$ cat src/rtl/shared_pkg.sv
// Shared definitions for the APB master arbiter.
//   state_e        : one-hot APB sequencer state (IDLE / SETUP / ACCESS)
//   DATA_WIDTH     : default APB data width
//   ADDR_WIDTH     : default APB address width
//   NUM_REQ        : default number of requesters
//   TIMEOUT_CYCLES : default ACCESS wait-state budget before abort
//   req_idx_t      : requester index type for the default NUM_REQ
package shared_pkg;

  localparam int DATA_WIDTH     = 32;
  localparam int ADDR_WIDTH     = 32;
  localparam int NUM_REQ        = 4;
  localparam int TIMEOUT_CYCLES = 16;

  typedef logic [$clog2(NUM_REQ)-1:0] req_idx_t;

  typedef enum logic [2:0] {
    IDLE   = 3'b001,
    SETUP  = 3'b010,
    ACCESS = 3'b100
  } state_e;

endpackage

$ cat src/rtl/rr_arbiter.sv
// Combinational round-robin arbiter.
//   req        in  NUM_REQ  request vector
//   last_grant in  IDXW     index granted most recently; search starts one above
//   en         in  1        arbitration enable; no grant when low
//   gnt        out NUM_REQ  one-hot grant (all zero when nothing wins)
//   gnt_idx    out IDXW     binary index of the winner (last_grant when none)
module rr_arbiter #(
  parameter int NUM_REQ = 4,
  parameter int IDXW    = $clog2(NUM_REQ)
) (
  input  logic [NUM_REQ-1:0] req,
  input  logic [IDXW-1:0]    last_grant,
  input  logic               en,
  output logic [NUM_REQ-1:0] gnt,
  output logic [IDXW-1:0]    gnt_idx
);

  logic            found;
  logic [IDXW-1:0] idx;

  // Walk last_grant+1 .. last_grant+NUM_REQ (mod NUM_REQ); first hit wins.
  // The previous winner is visited last, which gives the rotation.
  always_comb begin
    gnt     = '0;
    gnt_idx = last_grant;
    found   = 1'b0;
    idx     = '0;
    for (int i = 1; i <= NUM_REQ; i++) begin
      idx = IDXW'((int'(last_grant) + i) % NUM_REQ);
      if (en && !found && req[idx]) begin
        found       = 1'b1;
        gnt[idx]    = 1'b1;
        gnt_idx     = idx;
      end
    end
  end

endmodule

$ cat src/rtl/apb_master_arbiter.sv
// Round-robin arbiter + APB master sequencer sharing one APB slave port.
//   PCLK, PRESETn       clock / async active-low reset
//   req_valid/write     per-requester request strobe and direction
//   req_addr/req_wdata  packed per-requester address and write data
//   req_ready           one-hot accept (combinational)
//   rsp_valid           one-hot one-cycle completion pulse
//   rsp_rdata/rsp_err   read data and error, valid with rsp_valid
//   PSEL..PWDATA        APB master outputs
//   PRDATA/PREADY/PSLVERR APB slave inputs
module apb_master_arbiter #(
  parameter int DATA_WIDTH     = shared_pkg::DATA_WIDTH,
  parameter int ADDR_WIDTH     = shared_pkg::ADDR_WIDTH,
  parameter int NUM_REQ        = shared_pkg::NUM_REQ,
  parameter int TIMEOUT_CYCLES = shared_pkg::TIMEOUT_CYCLES
) (
  input  logic                          PCLK,
  input  logic                          PRESETn,
  input  logic [NUM_REQ-1:0]            req_valid,
  input  logic [NUM_REQ-1:0]            req_write,
  input  logic [NUM_REQ*ADDR_WIDTH-1:0] req_addr,
  input  logic [NUM_REQ*DATA_WIDTH-1:0] req_wdata,
  output logic [NUM_REQ-1:0]            req_ready,
  output logic [NUM_REQ-1:0]            rsp_valid,
  output logic [DATA_WIDTH-1:0]         rsp_rdata,
  output logic                          rsp_err,
  output logic                          PSEL,
  output logic                          PENABLE,
  output logic                          PWRITE,
  output logic [ADDR_WIDTH-1:0]         PADDR,
  output logic [DATA_WIDTH-1:0]         PWDATA,
  input  logic [DATA_WIDTH-1:0]         PRDATA,
  input  logic                          PREADY,
  input  logic                          PSLVERR
);

  import shared_pkg::state_e;
  import shared_pkg::IDLE;
  import shared_pkg::SETUP;
  import shared_pkg::ACCESS;

  localparam int IDXW  = $clog2(NUM_REQ);
  localparam int CNT_W = $clog2(TIMEOUT_CYCLES + 1);

  state_e state, nxt;

  logic [NUM_REQ-1:0][ADDR_WIDTH-1:0] addr_a;
  logic [NUM_REQ-1:0][DATA_WIDTH-1:0] wdata_a;

  logic [NUM_REQ-1:0]    gnt;
  logic [IDXW-1:0]       gnt_idx, last_grant, cur_idx;
  logic [CNT_W-1:0]      wait_cnt;
  logic                  in_access, timeout, done, acc_en, accept;

  logic [ADDR_WIDTH-1:0] paddr_q;
  logic [DATA_WIDTH-1:0] pwdata_q, rsp_rdata_q;
  logic                  pwrite_q, rsp_err_q;
  logic [NUM_REQ-1:0]    rsp_valid_q;

  assign addr_a  = req_addr;
  assign wdata_a = req_wdata;

  assign in_access = (state == ACCESS);
  // Abort fires on the ACCESS cycle after TIMEOUT_CYCLES consecutive wait states.
  assign timeout   = in_access & ~PREADY & (wait_cnt == CNT_W'(TIMEOUT_CYCLES));
  assign done      = in_access & (PREADY | timeout);
  // A new winner may be taken from IDLE, or on the completing ACCESS cycle so
  // the next SETUP overlaps the response pulse (2 cycles per transfer).
  assign acc_en    = (state == IDLE) | done;
  assign accept    = |gnt;

  rr_arbiter #(.NUM_REQ(NUM_REQ), .IDXW(IDXW)) u_arb (
    .req        (req_valid),
    .last_grant (last_grant),
    .en         (acc_en),
    .gnt        (gnt),
    .gnt_idx    (gnt_idx)
  );

  assign req_ready = gnt;

  // Decoded straight from the state register so an async reset drops them at once.
  assign PSEL    = (state == SETUP) | (state == ACCESS);
  assign PENABLE = in_access;
  assign PADDR   = paddr_q;
  assign PWRITE  = pwrite_q;
  assign PWDATA  = pwdata_q;

  assign rsp_valid = rsp_valid_q;
  assign rsp_rdata = rsp_rdata_q;
  assign rsp_err   = rsp_err_q;

  always_comb begin
    nxt = state;
    case (state)
      IDLE:    if (accept) nxt = SETUP;
      SETUP:   nxt = ACCESS;
      ACCESS:  if (done) nxt = accept ? SETUP : IDLE;
      default: nxt = IDLE;
    endcase
  end

  always_ff @(posedge PCLK or negedge PRESETn) begin
    if (!PRESETn) begin
      state       <= IDLE;
      paddr_q     <= '0;
      pwdata_q    <= '0;
      pwrite_q    <= 1'b0;
      cur_idx     <= '0;
      last_grant  <= IDXW'(NUM_REQ - 1);
      wait_cnt    <= '0;
      rsp_valid_q <= '0;
      rsp_rdata_q <= '0;
      rsp_err_q   <= 1'b0;
    end else begin
      state <= nxt;

      if (accept) begin
        paddr_q    <= addr_a[gnt_idx];
        pwrite_q   <= req_write[gnt_idx];
        pwdata_q   <= req_write[gnt_idx] ? wdata_a[gnt_idx] : '0;
        cur_idx    <= gnt_idx;
        last_grant <= gnt_idx;
      end

      if (in_access & ~PREADY & ~timeout) wait_cnt <= wait_cnt + 1'b1;
      else                                wait_cnt <= '0;

      // Response uses the outgoing transfer's cur_idx/pwrite_q; a same-cycle
      // accept only updates them at this edge.
      rsp_valid_q <= '0;
      rsp_rdata_q <= '0;
      rsp_err_q   <= 1'b0;
      if (done) begin
        rsp_valid_q[cur_idx] <= 1'b1;
        rsp_err_q            <= ~PREADY | PSLVERR;
        rsp_rdata_q          <= (PREADY & ~pwrite_q) ? PRDATA : '0;
      end
    end
  end

endmodule

$ cat config.mk
export PLATFORM = asap7
export DESIGN_NAME = apb_master_arbiter
export DESIGN_NICKNAME = d
export VERILOG_FILES = /design/src/rtl/shared_pkg.sv /design/src/rtl/rr_arbiter.sv /design/src/rtl/apb_master_arbiter.sv
export SDC_FILE = /design/constraint.sdc
export NUM_CORES = 1
export LEC_CHECK = 0
export ABC_AREA = 1
export BUFFER_PORTS_ARGS = -buffer_cell BUFx2_ASAP7_75t_R
export CORE_MARGIN = 1
export CORE_UTILIZATION = 55
export CORNER = BC
export CTS_CLUSTER_SIZE = 20
export DETAILED_ROUTE_END_ITERATION = 12
export PLACE_DENSITY_LB_ADDON = 0.12
export SYNTH_ARGS = -nofsm -noshare
export SYNTH_HDL_FRONTEND = slang
export SYNTH_SLANG_ARGS = --single-unit
$ cat constraint.sdc
# times in ps, capacitances in fF
create_clock -name PCLK -period 470 [get_ports PCLK]
set_input_delay 47 -clock PCLK [delete_from_list [all_inputs] [get_ports PCLK]]
set_output_delay 47 -clock PCLK [all_outputs]
set_load 2 [all_outputs]
==> flow_summary.json, run 1 <==
{
  "grt_overflow": 0,
  "hold_viol": 0,
  "cts_buffers": 17,
  "path_buf_inv": 4,
  "drive_gt1_share_pct": 32.5,
  "viasPerCell": 6.37,
  "initial_core_util_pct": 55.8,
  "yosysMostFrequentCell": "NAND2x1",
  "insertion_delay_ps": 61,
  "synth-seq-area-share_pct": 33.5,
  "critPathMaxStageDelay_ps": 73,
  "slew_headroom_pct": 36.9,
  "io_pins": 408,
  "nets": 1879,
  "crit_chain": "BUFx3 -> INVx4 -> NOR2x2 -> NOR2x2 -> NAND2x2 -> OAI21x1 -> AOI21x1 -> NAND3x1 -> NAND3x2 -> NOR2x1 -> NAND2x2 -> INVx2 -> BUFx6f -> NAND2x1 -> OAI21x1",
  "diodes": 0,
  "track_usage_pct": 14.0,
  "clockRootBuffer": "BUFx4",
  "cts_tree": "done",
  "die_y_um": 17.3,
  "fin_ws_ps": 57.8,
  "clk_pin_slew_worst_paths_ps": 13,
  "critPathSlowestCell": "DFFASRHQNx1",
  "dp_slack_ps": 71.6,
  "yosysTopAreaCell": "DFFASRHQNx1",
  "fillers": 1296,
  "place.gp.congestion": 0.581,
  "yosysWarnings": 1,
  "dieArea_um2": 300,
  "ys_top_cells_by_area": "DFFASRHQNx1, NAND2x1, AOI21x1",
  "h-tree-depth": 4,
  "syn-cell-area_um2": 129,
  "endpoint_kind": "flip-flop",
  "core_area_um2": 231,
  "final_max_slew_viol_count": 0,
  "ant_nets": 0,
  "clock-sinks": 114,
  "clockBufferDepth": 2,
  "synth_top_cell_area_share_pct": 33.5,
  "syn_area_per_cell_um2": 0.123,
  "critPathKind": "reg -> reg",
  "route.vias.total": 10900,
  "ys.flop_type": "DFFASRHQNx1",
  "drc": 0,
  "areaGrowthSynthToFinish_pct": 33.8,
  "fin_tns_setup_ps": 0,
  "portBuffers": 407,
  "hold_class": "in -> reg",
  "fmax_ghz": 2.43,
  "async_flop_share_pct": 100,
  "wl_per_cell_um": 2.00,
  "synth_common_cells": "NAND2x1, AOI21x1, INVx1",
  "worst-path-max-fanout": 65,
  "fin_skew_ps": 3.21,
  "grt_pass1_vias": 10600,
  "rows": 56,
  "cp.required_ps": 524,
  "cap_viol_max_count": 0,
  "setup_violations": 0,
  "dr.first_iter.drc_count": 137,
  "dr.pass1.iters": 4,
  "hpwl_mm": 2.68,
  "critPathArrivalTime_ps": 466,
  "seq_area_um2": 43.2,
  "fin_crit_sh_pct": 87.7,
  "grt_max_degree": 66,
  "synth-seq-cells": 114,
  "grt_setup_unrepaired": "no",
  "wl_mm": 3.40,
  "outcome": "completed",
  "multiInputGateArea_um2": 74.0,
  "ctsResizeCount": 0,
  "synth_cell_types": 27,
  "period_needed_ps": 412,
  "die_w_um": 17.3,
  "worstMarginPinSlew_ps": 202,
  "crit_path_start_kind": "flip-flop",
  "grt_pass1_wl_mm": 5.37,
  "synth_cells": 1053,
  "cp_top_family": "simple AND/OR/NAND/NOR gates"
}
[tightest hold or removal path: stages]
cell and delay, ps:
BUFx2 10, BUFx2 12, AND3x1 10
[sequential cells by signal, summed over array words and instances, names as in the netlist]
signal and cells:
PADDR 32, rsp_valid 4, wait_cnt 5, rsp_err 1, state 3, PWRITE 1, rsp_rdata 32, cur_idx 2
last_grant 2, PWDATA 32
[routing by layer]
metal	vias to the layer above	share of wire (%)	global-route usage [%]	wire length [µm]
M7	-	0	0	0
M3	863	45	26.0	1540
M5	2	7.1	5.99	241
M2	5569	31	29.8	1060
M4	226	16	7.46	549
M1	4199	-	-	-
M6	0	0	0	0
[stage by stage]
step / cell area (µm²) / utilization, % / hold WS [ps] / std cells
2_1_floorplan: 134 / - / 21.2 / 1166
3_3_place_gp: 164 / 70.8 / 44.0 / 1639
3_5_place_dp: 164 / 70.8 / 44.1 / 1639
4_1_cts: 173 / 74.7 / 2.68 / 1704
5_1_grt: 173 / 74.7 / 0.203 / 1704
6_report: 173 / 74.7 / 3.16 / 1704
[cell type report]
| cell class | count | share of cell area, % |
|---|---|---|
| Tie cell | 114 | 2.89 |
| Multi-Input combinational cell | 741 | 42.9 |
| Inverter | 132 | 3.40 |
| Tap cell | 112 | 1.89 |
| Sequential cell | 114 | 25.0 |
| Clock inverter | 15 | 1.96 |
| Timing Repair Buffer | 459 | 20.0 |
| Clock buffer | 17 | 1.95 |
[cell families (layout without fill, tap and decap cells)]
logic type | count (synthesis) | in the layout | synth area share (%)
AND/OR/NAND/NOR | 513 | 513 | 36.8
flip-flops | 114 | 114 | 33.5
buffers and inverters | 197 | 623 | 9.22
AO/OA/AOI/OAI | 227 | 227 | 20.4
XOR/XNOR | 1 | 1 | 0.124
other | 1 | 114 | 0.0339
[path summary, 6_finish.rpt]
| path | startpoint | cells past startpoint | endpoint | slack (ps) |
|---|---|---|---|---|
| setup / recovery | last_grant[0] | 15 | PWDATA[23] | 58 |
| hold / removal | PRDATA[4] | 3 | rsp_rdata[4] | 3 |
| setup reg to reg | last_grant[0] | 15 | PWDATA[23] | 58 |
| hold reg to reg | cur_idx[0] | 1 | rsp_valid[2] | 44 |
| max in group asynchronous | PRESETn | 2 | PADDR[21] | 362 |
| min in group asynchronous | PRESETn | 1 | PWDATA[5] | 18 |
[what timing repair did]
action / CTS / global route
setup buffers: 0 / 0
hold buffers: 33 / 0
endpoints found under the hold margin: 33 / 0
[cells in the final DEF (no fill, tap or decap), types with 6 or more instances in the layout]
| master | instances |
|---|---|
| TIEHIx1 | 114 |
| AND3x1 | 43 |
| AO21x1 | 6 |
| NAND2x2 | 7 |
| OAI21x1 | 77 |
| DFFASRHQNx1 | 114 |
| NAND2x1 | 374 |
| INVx1 | 127 |
| BUFx6f | 8 |
| NAND3x1 | 13 |
| BUFx10 | 16 |
| BUFx2 | 440 |
| AOI21x1 | 142 |
| NOR2x1 | 59 |
| BUFx3 | 10 |
Power of run 1 is not shown: default switching activity piles up to over one toggle a cycle in this logic, so the estimate is an artifact.
==> inputs of run 2 (changes only) <==
--- a/config.mk
+++ b/config.mk
@@ -6,12 +6,14 @@
 export NUM_CORES = 1
 export LEC_CHECK = 0
 export ABC_AREA = 1
-export BUFFER_PORTS_ARGS = -buffer_cell BUFx2_ASAP7_75t_R
+export CAP_MARGIN = 25
 export CORE_MARGIN = 1
-export CORE_UTILIZATION = 55
+export CORE_UTILIZATION = 60
 export CORNER = BC
 export CTS_CLUSTER_SIZE = 20
 export DETAILED_ROUTE_END_ITERATION = 12
+export DONT_BUFFER_PORTS = 1
+export GPL_TIMING_DRIVEN = 0
 export PLACE_DENSITY_LB_ADDON = 0.12
 export SYNTH_ARGS = -nofsm -noshare
 export SYNTH_HDL_FRONTEND = slang
==> flow_summary.json, run 2 (synthesis gave the netlist of run 1 again) <==
{
  "final_max_slew_viol_count": 0,
  "cts_buffers": 17,
  "insertion_delay_ps": 63,
  "portBuffers": 0,
  "most-common-layout-cells": "NAND2x1, AOI21x1, INVx1, BUFx2",
  "critPathKind": "reg -> reg",
  "cp_common_cell": "NAND2x1",
  "clockBufferDepth": 2,
  "grt_max_degree": 115,
  "grt_overflow": 0,
  "crit_path_start_kind": "flip-flop",
  "dr.first_iter.drc_count": 125,
  "fin_skew_ps": 4.45,
  "fillers": 1125,
  "hold_class": "in -> reg",
  "worstMarginPinSlew_ps": 259,
  "rows": 54,
  "fin_tns_setup_ps": 0,
  "route.vias.total": 9702,
  "io_pins": 408,
  "areaGrowthSynthToFinish_pct": 17.1,
  "ant_nets": 0,
  "die_y_um": 16.7,
  "place.gp.congestion": 0.597,
  "outcome": "completed",
  "die_w_um": 16.7,
  "slew_headroom_pct": 19.2,
  "worst-path-max-fanout": 10,
  "dieArea_um2": 278,
  "grt_pass1_vias": 9343,
  "diodes": 0,
  "setup_violations": 0,
  "grt_pass1_wl_mm": 4.95,
  "cp_top_family": "simple AND/OR/NAND/NOR gates",
  "fmax_ghz": 2.64,
  "hold_viol": 0,
  "cts_tree": "done",
  "drive_gt1_share_pct": 16.9,
  "path_buf_inv": 6,
  "critPathSlowestCell": "DFFASRHQNx1",
  "hpwl_mm": 2.58,
  "post-cts-setup-buffers": 0,
  "viasPerCell": 6.90,
  "fin_crit_sh_pct": 80.4,
  "clock-sinks": 114,
  "wl_per_cell_um": 2.34,
  "dr.pass1.iters": 3,
  "nets": 1585,
  "holdBufCountCts": 74,
  "final_common_cell": "NAND2x1",
  "track_usage_pct": 14.2,
  "crit_chain": "BUFx6f -> INVx4 -> NOR2x1 -> NOR2x1 -> NAND2x1 -> NAND2x2 -> NOR3x2 -> NAND2x2 -> OAI21x1 -> NAND2x1 -> BUFx3 -> BUFx4f -> NAND2x1 -> AOI21x1 -> BUFx2 -> OAI21x1 -> BUFx2 -> NAND2x1",
  "critPathArrivalTime_ps": 428,
  "cap_viol_max_count": 0,
  "core_area_um2": 213,
  "wl_mm": 3.30,
  "clockRootBuffer": "BUFx4",
  "grt_setup_unrepaired": "no",
  "h-tree-depth": 4,
  "period_needed_ps": 378,
  "initial_core_util_pct": 60.5,
  "endpoint_kind": "flip-flop",
  "critPathMaxStageDelay_ps": 59,
  "drc": 0,
  "cp.required_ps": 520,
  "clk_pin_slew_worst_paths_ps": 13
}
==> run 2: final timing paths <==
path	from	to	slack [ps]	cells after the start
setup / recovery	last_grant[0]	PADDR[30]	92	18
hold / removal	req_addr[121]	PADDR[25]	1	4
setup reg to reg	last_grant[0]	PADDR[30]	92	18
hold reg to reg	PWRITE	PWRITE	43	1
max in group asynchronous	PRESETn	last_grant[1]	321	3
min in group asynchronous	PRESETn	rsp_rdata[3]	10	3
==> run 2: tightest hold or removal path, cell delays in order <==
cell,delay (ps)
NAND2x1,7
AOI21x1,8
OAI21x1,8
NAND2x1,6
==> run 2: layout make-up <==
class | instances | area (µm²) | share of cell area (%)
repair buffers | 100 | 7.39 | 4.90
inverters | 132 | 5.86 | 3.88
clock buffers | 17 | 3.37 | 2.23
well taps | 108 | 3.15 | 2.09
multi-input cells | 741 | 73.8 | 48.9
plain buffers | 65 | 6.04 | 4.00
flip-flops and latches | 114 | 43.2 | 28.6
tie cells | 114 | 4.99 | 3.30
clock inverters | 15 | 3.15 | 2.09
==> run 2: through the flow <==
step	instance area (µm²)	setup slack, ps	hold WS (ps)	utilization (%)	instances
3_3_place_gp	137	105	34.2	64.3	1274
2_1_floorplan	134	139	21.2	-	1166
4_1_cts	149	99.3	0.0429	69.9	1380
6_report	151	91.9	1.44	70.8	1406
3_5_place_dp	137	104	34.6	64.3	1274
5_1_grt	151	74.4	0.00200	70.8	1406
==> run 2: metal layers <==
metal | share of wire [%] | GRT usage (%) | routed length [µm]
M2 | 31 | 28.1 | 1010
M3 | 44 | 26.1 | 1470
M4 | 17 | 9.60 | 569
M5 | 7.6 | 6.81 | 252
M6 | 0 | 0 | 0
M7 | 0 | 0 | 0
Power of run 2 is left out for the same reason.
==> inputs of run 3 (changes only) <==
--- a/config.mk
+++ b/config.mk
@@ -5,10 +5,10 @@
 export SDC_FILE = /design/constraint.sdc
 export NUM_CORES = 1
 export LEC_CHECK = 0
-export ABC_AREA = 1
+export ABC_AREA = 0
 export CAP_MARGIN = 25
 export CORE_MARGIN = 1
-export CORE_UTILIZATION = 60
+export CORE_UTILIZATION = 58
 export CORNER = BC
 export CTS_CLUSTER_SIZE = 20
 export DETAILED_ROUTE_END_ITERATION = 12
==> constraint.sdc (replaced) <==
# times in ps, capacitances in fF
create_clock -name PCLK -period 320 [get_ports PCLK]
set_input_delay 32 -clock PCLK [delete_from_list [all_inputs] [get_ports PCLK]]
set_output_delay 32 -clock PCLK [all_outputs]
set_load 2 [all_outputs]
==> flow_summary.json, run 3 <==
{
  "outcome": "completed",
  "period_needed_ps": 315,
  "regToRegStartpoint": "last_grant[0]",
  "critPathLaunch": "last_grant[0]",
  "setup_violations": 0,
  "fin_crit_sh_pct": 98.4,
  "die_y_um": 15.8,
  "cap_viol_max_count": 0,
  "cts_buffers": 17,
  "clockBufferDepth": 2,
  "fillers": 938,
  "crit_path_start_kind": "flip-flop",
  "slew_headroom_pct": 10.4,
  "grt_max_degree": 112,
  "ant_nets": 0,
  "nets": 1514,
  "dieArea_um2": 251,
  "ys_top_cells_by_area": "DFFASRHQNx1, AND3x1, OA21x2",
  "most-common-layout-cells": "BUFx2, AND3x1, INVx1, DFFASRHQNx1, TIEHIx1",
  "final_max_slew_viol_count": 0,
  "yosysTopAreaCell": "DFFASRHQNx1",
  "syn_area_per_cell_um2": 0.123,
  "ys.flop_type": "DFFASRHQNx1",
  "worst-path-max-fanout": 10,
  "diodes": 0,
  "drc": 0,
  "die_w_um": 15.8,
  "h-tree-depth": 4,
  "grt_overflow": 0,
  "yosysWarnings": 1,
  "yosysMostFrequentCell": "AND3x1",
  "synth_cells": 902,
  "hold_viol": 0,
  "route.vias.total": 10200,
  "endpoint_kind": "flip-flop",
  "ff2ff_path_depth": 12,
  "r2r_end": "PWDATA[31]",
  "wl_per_cell_um": 2.66,
  "final_util_pct": 74.3,
  "synth_top_cell_area_share_pct": 38.9,
  "seq_area_um2": 43.2,
  "cts_tree": "done",
  "portBuffers": 0,
  "fmax_ghz": 3.18,
  "dr.first_iter.drc_count": 326,
  "rows": 50,
  "critPathMaxStageDelay_ps": 55,
  "dr.pass1.iters": 4,
  "grt_pass1_wl_mm": 5.07,
  "cp.required_ps": 366,
  "fin_skew_ps": 4.75,
  "viasPerCell": 7.71,
  "critPathSlowestCell": "DFFASRHQNx1",
  "synth-seq-cells": 114,
  "initial_core_util_pct": 59.8,
  "synth-seq-area-share_pct": 38.9,
  "critPathArrivalTime_ps": 361,
  "worstMarginPinSlew_ps": 287,
  "final_common_cell": "BUFx2",
  "syn-cell-area_um2": 111,
  "async_flop_share_pct": 100,
  "clock-sinks": 114,
  "grt_pass1_vias": 9577,
  "areaGrowthSynthToFinish_pct": 24.2,
  "wl_mm": 3.54,
  "critPathKind": "reg -> reg",
  "synth_cell_types": 30,
  "min_from": "req_addr[3]",
  "regToRegSetupSlack_ps": 5,
  "track_usage_pct": 16.2,
  "hold_class": "in -> reg",
  "clk_pin_slew_worst_paths_ps": 11,
  "drive_gt1_share_pct": 41.0,
  "insertion_delay_ps": 62,
  "core_area_um2": 186,
  "hold_end": "PADDR[3]",
  "clockRootBuffer": "BUFx4",
  "place.gp.congestion": 0.591,
  "io_pins": 408,
  "holdPathStages": 3,
  "hpwl_mm": 2.50,
  "cp_common_cell": "BUFx6f",
  "crit_chain": "INVx2 -> BUFx6f -> AOI211x1 -> AO21x1 -> OA211x2 -> OR3x2 -> BUFx6f -> AND4x1 -> AOI211x1 -> BUFx6f -> BUFx6f -> AO32x1",
  "multiInputGateArea_um2": 56.2,
  "synth_common_cells": "AND3x1, INVx1, DFFASRHQNx1"
}
-- run 3: cell types whose count changed in the layout (fill, tap and decap cells not counted), moves of 33 or more --
cell	previous run	this run
AND2x2	3	49
AND3x1	43	144
AO21x1	6	46
AO32x1	0	33
AOI21x1	142	4
BUFx2	121	226
NAND2x1	376	42
NOR2x1	60	3
OA211x2	0	38
OA21x2	2	104
OAI21x1	77	4
OR3x1	0	97
-- run 3: critical path, delay by kind of cell (launching register included) --
family	cells	cell delay (ps)
buffers and inverters	5	80
flip-flops	1	55
AND/OR/NAND/NOR	2	48
AO/OA/AOI/OAI	5	112
-- run 3: cell type report --
class / instances / share of cell area, %
plain buffers: 83 / 4.89
clock buffers: 19 / 2.66
clock inverters: 13 / 1.18
inverters: 118 / 3.78
multi-input cells: 586 / 40.7
flip-flops and latches: 114 / 31.3
well taps: 100 / 2.11
tie cells: 114 / 3.61
repair buffers: 180 / 9.79
-- run 3: kinds of logic after synthesis --
group	after synthesis	share of synthesized area (%)
AND/OR/NAND/NOR	346	27.4
AO/OA/AOI/OAI	237	22.7
buffers and inverters	201	10.6
flip-flops	114	38.9
XOR/XNOR	3	0.433
other	1	0.0393
-- run 3: metrics by stage --
| step | hold WS, ps | std cells | area (µm²) | worst slack [ps] | setup TNS (ps) |
|---|---|---|---|---|---|
| floorplan | 6.21 | 1015 | 116 | 22.2 | 0 |
| global placement | 19.3 | 1115 | 119 | -8.50 | -228 |
| detailed placement | 21.5 | 1115 | 119 | -11.0 | -288 |
| CTS | 0.0521 | 1302 | 136 | 0.191 | 0 |
| global route | -0.392 | 1327 | 138 | -2.20 | -26.7 |
| finish | 2.10 | 1327 | 138 | 5.06 | 0 |
-- run 3: metal layers --
| metal | GRT usage (%) | vias up | routed length, µm |
|---|---|---|---|
| M7 | 0 | - | 0 |
| M6 | 0 | 2 | 5 |
| M2 | 32.7 | 5167 | 1020 |
| M1 | - | 3621 | - |
| M5 | 9.37 | 4 | 371 |
| M4 | 8.09 | 318 | 600 |
| M3 | 30.5 | 1121 | 1540 |
-- run 3: worst max-delay path by stage --
stage / endpoint / depth (start not counted)
floorplan: PWDATA[0] / 10
global placement: PWDATA[3] / 10
detailed placement: PWDATA[31] / 10
CTS: PADDR[23] / 11
global route: PWDATA[24] / 12
finish: PWDATA[31] / 12
-- run 3: repair_timing --
item | in CTS | in global routing
pin swaps | 0 | 4
hold endpoints to repair | 180 | 10
hold buffers | 154 | 12
endpoints found under the setup margin | 60 | 63
setup buffers | 1 | 11
cloned | 0 | 2
Power of run 3 is left out for the same reason.
